## config.mk

```make
export PLATFORM = asap7
export DESIGN_NAME = product_accumulator
export DESIGN_NICKNAME = d
export VERILOG_FILES = /design/src/rtl/mult_pkg.sv /design/src/rtl/product_accumulator_acc_adder.sv /design/src/rtl/product_accumulator.sv
export SDC_FILE = /design/constraint.sdc
export NUM_CORES = 1
export LEC_CHECK = 0
export ABC_AREA = 1
export BUFFER_PORTS_ARGS = -buffer_cell BUFx4_ASAP7_75t_R
export CAP_MARGIN = 20
export CELL_PAD_IN_SITES_DETAIL_PLACEMENT = 1
export CELL_PAD_IN_SITES_GLOBAL_PLACEMENT = 1
export CORE_ASPECT_RATIO = 1.75
export CORE_MARGIN = 3
export CORE_UTILIZATION = 45
export CORNER = BC
export CTS_CLUSTER_DIAMETER = 40
export DETAILED_ROUTE_END_ITERATION = 16
export GPL_ROUTABILITY_DRIVEN = 0
export PLACE_DENSITY = 0.91
export REMOVE_ABC_BUFFERS = 1
export SLEW_MARGIN = 20
export SYNTH_ARGS = -nofsm -noshare
export SYNTH_HDL_FRONTEND = slang
export SYNTH_SLANG_ARGS = --single-unit
```

## constraint.sdc

```tcl
# times in ps, capacitances in fF
create_clock -name clk -period 270 [get_ports clk]
set_input_delay 54 -clock clk [delete_from_list [all_inputs] [get_ports clk]]
set_output_delay 54 -clock clk [all_outputs]
set_load 1 [all_outputs]
```

## src/rtl/mult_pkg.sv

```systemverilog
// mult_pkg: shared multiplier/accumulator types.
package mult_pkg;
   localparam int PROD_W = 4;
   typedef logic [0:PROD_W-1] prod_t;
   typedef enum logic {ACCUM, HOLD} acc_state_t;
endpackage

```

## src/rtl/product_accumulator_acc_adder.sv

```systemverilog
// acc_adder: ACC_W adder with carry-out; PRODUCT_ACC_SAT_EN clamps to all-ones on carry.
module acc_adder
   import mult_pkg::*;
#(
   parameter int ACC_W = 8
) (
   input  logic [0:ACC_W-1]  a,
   input  logic [0:PROD_W-1] b,
   output logic [0:ACC_W-1]  s,
   output logic              c
);
   logic [ACC_W:0] full;
   assign full = (ACC_W+1)'(a) + (ACC_W+1)'(b);
   assign c = full[ACC_W];
`ifdef PRODUCT_ACC_SAT_EN
   assign s = c ? '1 : full[ACC_W-1:0];
`else
   assign s = full[ACC_W-1:0];
`endif
endmodule

```

## src/rtl/product_accumulator.sv

```systemverilog
// product_accumulator: sums BLOCK_LEN multiplier products per result behind valid/ready.
// Optional saturation selected by PRODUCT_ACC_SAT_EN (see acc_adder).
module product_accumulator
   import mult_pkg::*;
#(
   parameter int ACC_W     = 8,
   parameter int BLOCK_LEN = 4
) (
   input  logic              clk,
   input  logic              rst,
   input  logic              in_valid,
   output logic              in_ready,
   input  logic [0:PROD_W-1] prod,
   input  logic              flush,
   output logic              out_valid,
   input  logic              out_ready,
   output logic [0:ACC_W-1]  sum,
   output logic              ovf
);
   localparam int CNT_W = $clog2(BLOCK_LEN + 1);
   acc_state_t       state;
   logic [0:ACC_W-1] acc, add_s;
   logic [CNT_W-1:0] cnt;
   logic             ovf_acc, add_c, accept, done;
   acc_adder #(.ACC_W(ACC_W)) u_add (.a(acc), .b(prod), .s(add_s), .c(add_c));
   assign accept = in_valid && in_ready && state == ACCUM;
   assign done = state == ACCUM &&
                 ((accept && cnt == CNT_W'(BLOCK_LEN - 1)) || (flush && (cnt != '0 || accept)));
   always_ff @(posedge clk) begin
      if (rst) begin
         state     <= ACCUM;
         acc       <= '0;
         cnt       <= '0;
         ovf_acc   <= 1'b0;
         in_ready  <= 1'b1;
         out_valid <= 1'b0;
         sum       <= '0;
         ovf       <= 1'b0;
      end else if (state == ACCUM) begin
         if (done) begin
            sum       <= accept ? add_s : acc;
            ovf       <= ovf_acc | (accept & add_c);
            out_valid <= 1'b1;
            in_ready  <= 1'b0;
            acc       <= '0;
            cnt       <= '0;
            ovf_acc   <= 1'b0;
            state     <= HOLD;
         end else if (accept) begin
            acc     <= add_s;
            cnt     <= cnt + CNT_W'(1);
            ovf_acc <= ovf_acc | add_c;
         end
      end else if (out_ready) begin
         out_valid <= 1'b0;
         ovf       <= 1'b0;
         in_ready  <= 1'b1;
         state     <= ACCUM;
      end
   end
endmodule

```

After elaboration in Yosys (flattened, before gate mapping) --
Cells that the tools add are included.
Word-level totals: flip-flop bits (word level) 24, input bits 9, output and inout bits 11, logic and storage cells 46
Cells by class: add/subtract/negate cells 2, eq/ne operators 2, mux-type cells 17, bitwise operators 4, reduce and logical (&&, ||, !) cells 13
Operators with widths (count):
- two-way mux 8 bit | 2
- two-way mux 1 bit | 13
- adder 8 x 4 -> 9 bit | 1
- two-way mux 3 bit | 2
- AND reduction 2 bit | 3
- logical AND 1 bit | 5
- nonzero test 2 bit | 2
- adder 3 x 1 -> 3 bit (second input constant) | 1
- equality test 3 x 2 -> 1 bit (second input constant) | 1
- nonzero test 3 bit | 1
- logical OR 1 bit | 2
- inequality test 2 bit (second input constant) | 1
- bitwise OR 1 bit | 2
- AND 1 bit | 1
- NOT 1 bit | 1

Longest topological paths before layout --
Gate-level depths: netlist of run 1.
depth in word-level cells 8, depth in mapped cells 10, gate-level depth less buffers 9

Cells and area by module --
A second synthesis of run 1 with hierarchy kept.
Unflattened totals: cell total of the unflattened synthesis 175, area total of the unflattened synthesis 22.978 sq um
By module, submodules not included:
- product_accumulator | times used 1, cells each 141, area an instance 19.144 sq um, sequential area each 6.998 sq um
- acc_adder | times used 1, cells each 34, area an instance 3.835 sq um, sequential area each 0.000 sq um

Worst setup path after synthesis of run 1 --
OpenSTA, ideal clock, no wires.
kind in2reg, from input prod[3] (netlist bit), to register acc[3] (netlist bit), library setup time 15.4 ps, arrival time 193.0 ps, required time 254.6 ps, setup slack 61.7 ps, cell stages on the path 7, path buffers 0, cell sequence INVx1 > NOR2x1 > FAx1 > NOR2x1 > OAI21x1 > XOR2x2 > AND3x1
Between the ends: cells in the longest elaborated chain, start to end 3
Ends and longest elaborated chain:
- start: declaration | RTL line product_accumulator.sv:13 | input logic [0:PROD_W-1] prod,
- adder 8 x 4 -> 9 bit | RTL line product_accumulator_acc_adder.sv:13 | assign full = (ACC_W+1)'(a) + (ACC_W+1)'(b);
- two-way mux 8 bit | RTL line product_accumulator.sv:49 | end else if (accept) begin
- two-way mux 8 bit | RTL line product_accumulator.sv:40 | if (done) begin
- end signal: assignment | RTL line product_accumulator.sv:50 | acc <= add_s;
- end: declaration | RTL line product_accumulator.sv:22 | logic [0:ACC_W-1] acc, add_s;
No other way between the ends. A chain may end at the register's enable or synchronous reset.

Final worst setup path of run 1 --
from register acc[6] (netlist bit), to register acc[3] (netlist bit)
Between the ends: cells in the longest elaborated chain, start to end 3
Ends and longest elaborated chain (RTL line):
- adder 8 x 4 -> 9 bit | product_accumulator_acc_adder.sv:13
- two-way mux 8 bit | product_accumulator.sv:49
- two-way mux 8 bit | product_accumulator.sv:40
No other way between the ends.

==> summary.txt, run 1 <==
Ant diodes -> 0
Critical Path AT -> 243 ps
Post-CTS Resized -> 0
Wl on M2 -> 130 um
Post-CTS setup buffers -> 0
Iter 0 DRT Violations -> 8
Top cells by count, synth -> 39 x INVx1, 24 x DFFHQNx1, 22 x NAND2x1, 22 x NOR2x1, 13 x OAI21x1
Worst Path Buf+Inv -> 1
Hold path startpoint -> rst
Worst slack, placed -> 31.1 ps
Worst Hold Class -> primary input to register
Die area -> 167 sq um
Hpwl dp -> 367 um
Die W -> 11.1 um
Worst Hold End -> acc[0]
Slowest CP cell -> DFFHQNx1
Area delta synth->final -> 18.1%
Post-synth top area cell -> DFFHQNx1
FP Rows -> 32
Clock skew -> 2.73 ps
Lkg Pwr -> 14.4 nW
I/O pins -> 20
Tmin final -> 215 ps
Startpoint Class -> register
Routed vias -> 1352
Average routed wire per standard cell -> 1.56 um
Fillers -> 337
GR Util All Layers -> 3.14%
Routed Wire Length -> 409 um
Initial Utilization -> 47.3%
Clock Path Buffers -> 2
Mapped Area -> 20.7 sq um
CTS Buf Count -> 3
Root buffer cell -> BUFx2
Clock transition at path regs -> 28 ps
RSZ-0062 raised after global routing -> no
Endpoints failing setup -> 0
Critical path type -> register to register
Drt drc -> 0
Pin count of the biggest net entering global routing -> 13
First-pass GRT wire length -> 685 um
CP required -> 298 ps
Fmax -> 4.65 GHz
Clock Sinks -> 24
Reg2reg end -> acc[3]
Die Span Y -> 15.0 um
CTS HTree Levels -> 1
Most numerous cell in the Yosys netlist -> INVx1
Worst rel slew slack -> 77.7%
Top Metal Used -> M5
Max_cap viols -> 0
Largest stage delay on the critical path -> 58 ps
Ys Warns -> 1
Vias in the first global route -> 1465
Worst setup margin -> 55.0 ps
TritonCTS clock tree -> built
Ratio of cells with drive above 1 in the final layout -> 21.6%
Sequential share of the synthesized area -> 33.8%
Ys async rst share -> 0%
# hold bufs at CTS -> 0
Top cell type's share of synthesized area -> 33.8%
Syn_area_per_cell -> 0.116 sq um
Crit-path cells -> INVx1, FAx1, NOR2x1, OAI21x1, XOR2x2, AND3x1
Slew @ Worst Pin -> 71.5 ps
CP Capture Type -> register
Setup TNS Final -> 0 ps
Final Hold Fails -> 0
Overflow left after global routing -> 0
Status -> completed
PwrDens -> 12700 nW/um^2
Final nets -> 211
Pre-Repair DR Iteration Count -> 4
Via/cell ratio -> 5.14
R2R setup slack -> 55 ps
M4 WL post-DR -> 20 um
Hold Path Stages -> 2
Final Util -> 55.9%
Port bufs -> 19
Synth Flop Type -> DFFHQNx1
Seq cells post-synth -> 24
Worst-path fanout max -> 5
Peak supply drop -> 0.00407 V
Number of antenna-violating nets in the routed design -> 0
R2R cell count -> 6
Critical R2R Launch -> acc[6]
M3 wire len -> 242 um
Latest clock arrival within the worst-skew pair -> 35 ps
Synth top area cells -> DFFHQNx1 34%, NAND2x1 9.3%, NOR2x1 9.3%
Largest delay share family, worst path -> flip-flops
Period utilization -> 79.6%
Core region area -> 43.9 sq um
Max Slew Vio Count -> 0
Unique masters post-synth -> 28
Cells after Synth -> 179
-- layer usage --
metal  GRT usage [%]  up-vias
M1                 -      586
M2              5.26      712
M3              7.64       38
M4              1.10       16
M5             0.895        0
M6                 0        0
M7                 0        -
-- layout by cell type (no fill, tap or decap) --
cell type  netlist  final
AO21x1           4      4
AND2x4           1      1
INVx1           39     39
BUFx4            0     19
XNOR2x2          1      1
DFFHQNx1        24     24
BUFx2            2      3
NOR2x2           1      1
AOI211x1         1      1
NOR3x1           4      4
AND3x1          10     10
FAx1             1      1
NAND2x1         22     22
AND2x2           3      3
OAI21x1         13     13
INVx2            3      3
NAND2x2          1      1
XOR2x2           2      2
AO22x1           1      1
OR4x1            1      1
INVx3            2      2
OA21x2           4      4
NOR2x1          22     22
AOI21x1          8      8
AOI22x1          1      1
OAI22x1          4      4
OR3x1            1      1
BUFx3            1      3
-- per-stage QoR --
step | instance area (sq um) | instances | hold slack, ps | total power [mW]
after floorplan | 20.2 | 174 | 34.5 | 0.238
after global placement | 24.3 | 260 | 35.4 | 0.263
after detailed placement | 24.3 | 260 | 36.3 | 0.265
after CTS | 24.5 | 263 | 34.9 | 0.314
after global routing | 24.5 | 263 | 34.8 | 0.322
final | 24.5 | 263 | 35.3 | 0.312
-- worst max-delay path by stage --
| stage | cells past startpoint | slack (ps) | end | startpoint |
|---|---|---|---|---|
| 2_1_floorplan | 6 | 42 | cnt[0] | state |
| 3_3_place_gp | 8 | 36 | acc[3] | prod[3] |
| 3_5_place_dp | 8 | 31 | acc[3] | prod[3] |
| 4_1_cts | 6 | 55 | acc[3] | acc[6] |
| 5_1_grt | 6 | 44 | acc[3] | acc[6] |
| 6_report | 6 | 55 | acc[3] | acc[6] |
-- sequential cells by signal, summed over array words and instances, names as in the netlist --
| signal | count |
|---|---|
| sum | 8 |
| state | 1 |
| acc | 8 |
| ovf_acc | 1 |
| ovf | 1 |
| cnt | 3 |
| in_ready | 1 |
| out_valid | 1 |
-- cell type report --
| class | instances | area (sq um) | area share, % |
|---|---|---|---|
| inverters | 44 | 2.03 | 8.27 |
| multi-input cells | 106 | 11.2 | 45.7 |
| flip-flops and latches | 24 | 7.00 | 28.6 |
| repair buffers | 22 | 2.20 | 8.99 |
| well taps | 64 | 1.87 | 7.62 |
| clock buffers | 3 | 0.219 | 0.893 |
-- cell families (layout without fill, tap and decap cells) --
group | Yosys count | after routing | share of synthesized area, %
AO/OA/AOI/OAI | 36 | 36 | 20.5
flip-flops | 24 | 24 | 33.8
adder cells (fa/ha/maj) | 1 | 1 | 0.985
XOR/XNOR | 3 | 3 | 2.32
buffers and inverters | 49 | 69 | 12.3
AND/OR/NAND/NOR | 66 | 66 | 30.2
-- where the power goes --
part | switching [mW] | internal, mW | leakage [nW]
logic | 0.0575 | 0.0423 | 10.3
clock network | 0.0382 | 0.0153 | 0.130
registers | 0.0101 | 0.148 | 3.91
Power figures use the tool's default switching activity.
==> inputs of run 2 (changes only) <==
==> constraint.sdc (replaced) <==
# times in ps, capacitances in fF
create_clock -name clk -period 220 [get_ports clk]
set_input_delay 44 -clock clk [delete_from_list [all_inputs] [get_ports clk]]
set_output_delay 44 -clock clk [all_outputs]
set_load 1 [all_outputs]
==> run 2 against run 1 <==
Net effect:
- first-iteration DRC count rose to 3.4 times the previous value
- cell area rose by 1.4%
- sequential power up 21%
- final cell count grew 1.5%
- die area stayed put
- via count is 3.3% higher
- power grew 25%
- maximum frequency grew 7.4%
- sequential share of layout area fell by 0.40 points
- hold slack lost 12 ps
- clock skew is 0.14 ps higher
- setup slack lost 35 ps
- critical path type unchanged
==> summary.txt, run 2 (synthesis gave the netlist of run 1 again) <==
PwrDens -> 15700 nW/um^2 (+23%)
Via/cell ratio -> 5.23 (+1.7%)
Peak supply drop -> 0.00437 V (+7.3%)
Reg2reg end -> acc[3]
Pin count of the biggest net entering global routing -> 13 (unchanged)
Number of antenna-violating nets in the routed design -> 0 (unchanged)
R2R cell count -> 7 (+1)
Status -> completed
Area delta synth->final -> 19.8%
FP Rows -> 32 (unchanged)
Final Hold Fails -> 0 (unchanged)
Routed vias -> 1396 (+3.3%)
Post-CTS Resized -> 0 (unchanged)
TritonCTS clock tree -> built
Finished Layout Cells -> 267 (+1.5%)
Critical Path AT -> 229 ps (-14 ps)
Latest clock arrival within the worst-skew pair -> 36 ps (about the same)
Critical path type -> register to register
Root buffer cell -> BUFx2
Iter 0 DRT Violations -> 27 (+19)
Max Slew Vio Count -> 0 (unchanged)
Worst rel slew slack -> 77.9% (+0.26 points)
Final Util -> 56.6% (+0.80 points)
Die Span Y -> 15.0 um (unchanged)
Lkg Pwr -> 14.8 nW (+3.2%)
Placed insts -> 264 (+1.5%)
Max_cap viols -> 0 (unchanged)
Routed Wire Length -> 440 um (+7.6%)
Worst setup margin -> 19.8 ps (-35.2 ps)
Ratio of cells with drive above 1 in the final layout -> 23.2% (+1.5 points)
Overflow left after global routing -> 0 (unchanged)
Period utilization -> 91.0% (+11 points)
Final Cell Area -> 24.8 sq um (+1.4%)
Hold Path Stages -> 2 (unchanged)
Ant diodes -> 0 (unchanged)
CP required -> 249 ps (-49 ps)
Critical R2R Launch -> acc[5]
Average routed wire per standard cell -> 1.65 um (+6.0%)
Die area -> 167 sq um (unchanged)
Clock skew -> 2.87 ps (+0.138 ps)
Post-CTS setup buffers -> 0 (unchanged)
Worst Hold Class -> primary input to register
Clock transition at path regs -> 29 ps (about the same)
Clock Sinks -> 24 (unchanged)
RSZ-0062 raised after global routing -> no
Most common cell after layout, fill and taps aside -> INVx1
Setup TNS Final -> 0 ps (unchanged)
Core region area -> 43.9 sq um (unchanged)
Hold_ws -> 23.5 ps (-11.8 ps)
Port bufs -> 19 (unchanged)
Tmin final -> 200 ps (-14.8 ps)
Clock Path Buffers -> 2 (unchanged)
Vias in the first global route -> 1545 (+5.5%)
Worst-path fanout max -> 5 (unchanged)
Hpwl dp -> 391 um (+6.5%)
Drt drc -> 0 (unchanged)
I/O pins -> 20 (unchanged)
CTS Buf Count -> 3 (unchanged)
# hold bufs at CTS -> 0 (unchanged)
Pre-Repair DR Iteration Count -> 4 (unchanged)
CTS HTree Levels -> 1 (unchanged)
Most frequent cells in the layout -> 39 x INVx1, 24 x DFFHQNx1, 22 x NOR2x1, 22 x NAND2x1, 19 x BUFx4
Hold path startpoint -> rst
Placed cell area -> 24.6 sq um (+1.4%)
Die W -> 11.1 um (unchanged)
CP Capture Type -> register
R2R setup slack -> 20 ps (-35 ps)
Overall Power -> 0.390 mW (+25%)
Initial Utilization -> 47.3% (unchanged)
Largest regs -> acc: 8 flops, sum: 8 flops, cnt: 3 flops
Startpoint Class -> register
Endpoints failing setup -> 0 (unchanged)
Final nets -> 215 (+1.9%)
First-pass GRT wire length -> 714 um (+4.2%)
Slew @ Worst Pin -> 70.6 ps (-0.842 ps)
GR Util All Layers -> 3.35% (+0.21 points)
Worst Hold End -> acc[0]
Worst slack, placed -> 2.51 ps (-28.6 ps)
Fmax -> 5.00 GHz (+7.4%)
==> run 2: changes by cell type in the layout (fill, tap and decap cells not counted) <==
cell	delta
BUFx3	+4
==> run 2: worst max-delay path: stages, from the launching register on <==
cell and delay (ps):
DFFHQNx1 49, INVx1 15, NAND2x1 19, NAND2x1 24, NOR2x1 20, OAI21x1 19, XOR2x2 29, AND3x1 17
==> run 2: final cells by class <==
cell class / instances / area, sq um
clock buffer: 3 / 0.219
fill: 347 / 19.0
inverter: 44 / 2.03
multi-input combinational: 106 / 11.2
sequential: 24 / 7.00
tap: 64 / 1.87
timing repair buffer: 26 / 2.55
==> run 2: power breakdown <==
group / internal (mW) / total [mW] / switching (mW)
sequential: 0.182 / 0.193 / 0.0104
combinational: 0.0554 / 0.130 / 0.0747
clock: 0.0188 / 0.0671 / 0.0483
total: 0.256 / 0.390 / 0.133
==> run 2: worst max-delay path by stage <==
stage | startpoint | end | slack [ps] | depth (start not counted)
after CTS | acc[5] | acc[3] | 20 | 7
after floorplan | state | cnt[0] | -8 | 6
after global routing | acc[5] | acc[3] | 11 | 7
after detailed placement | prod[3] | acc[3] | 3 | 8
final | acc[5] | acc[3] | 20 | 7
after global placement | prod[3] | acc[3] | 5 | 8
==> run 2: metal layers <==
metal | routed length [um] | up-vias | GRT usage [%] | share of wire (%)
M1 | - | 594 | - | -
M2 | 125 | 737 | 4.84 | 28
M3 | 269 | 46 | 8.61 | 61
M4 | 26 | 19 | 1.13 | 5.9
M5 | 18 | 0 | 1.25 | 4.1
M6 | 0 | 0 | 0 | 0
M7 | 0 | - | 0 | 0
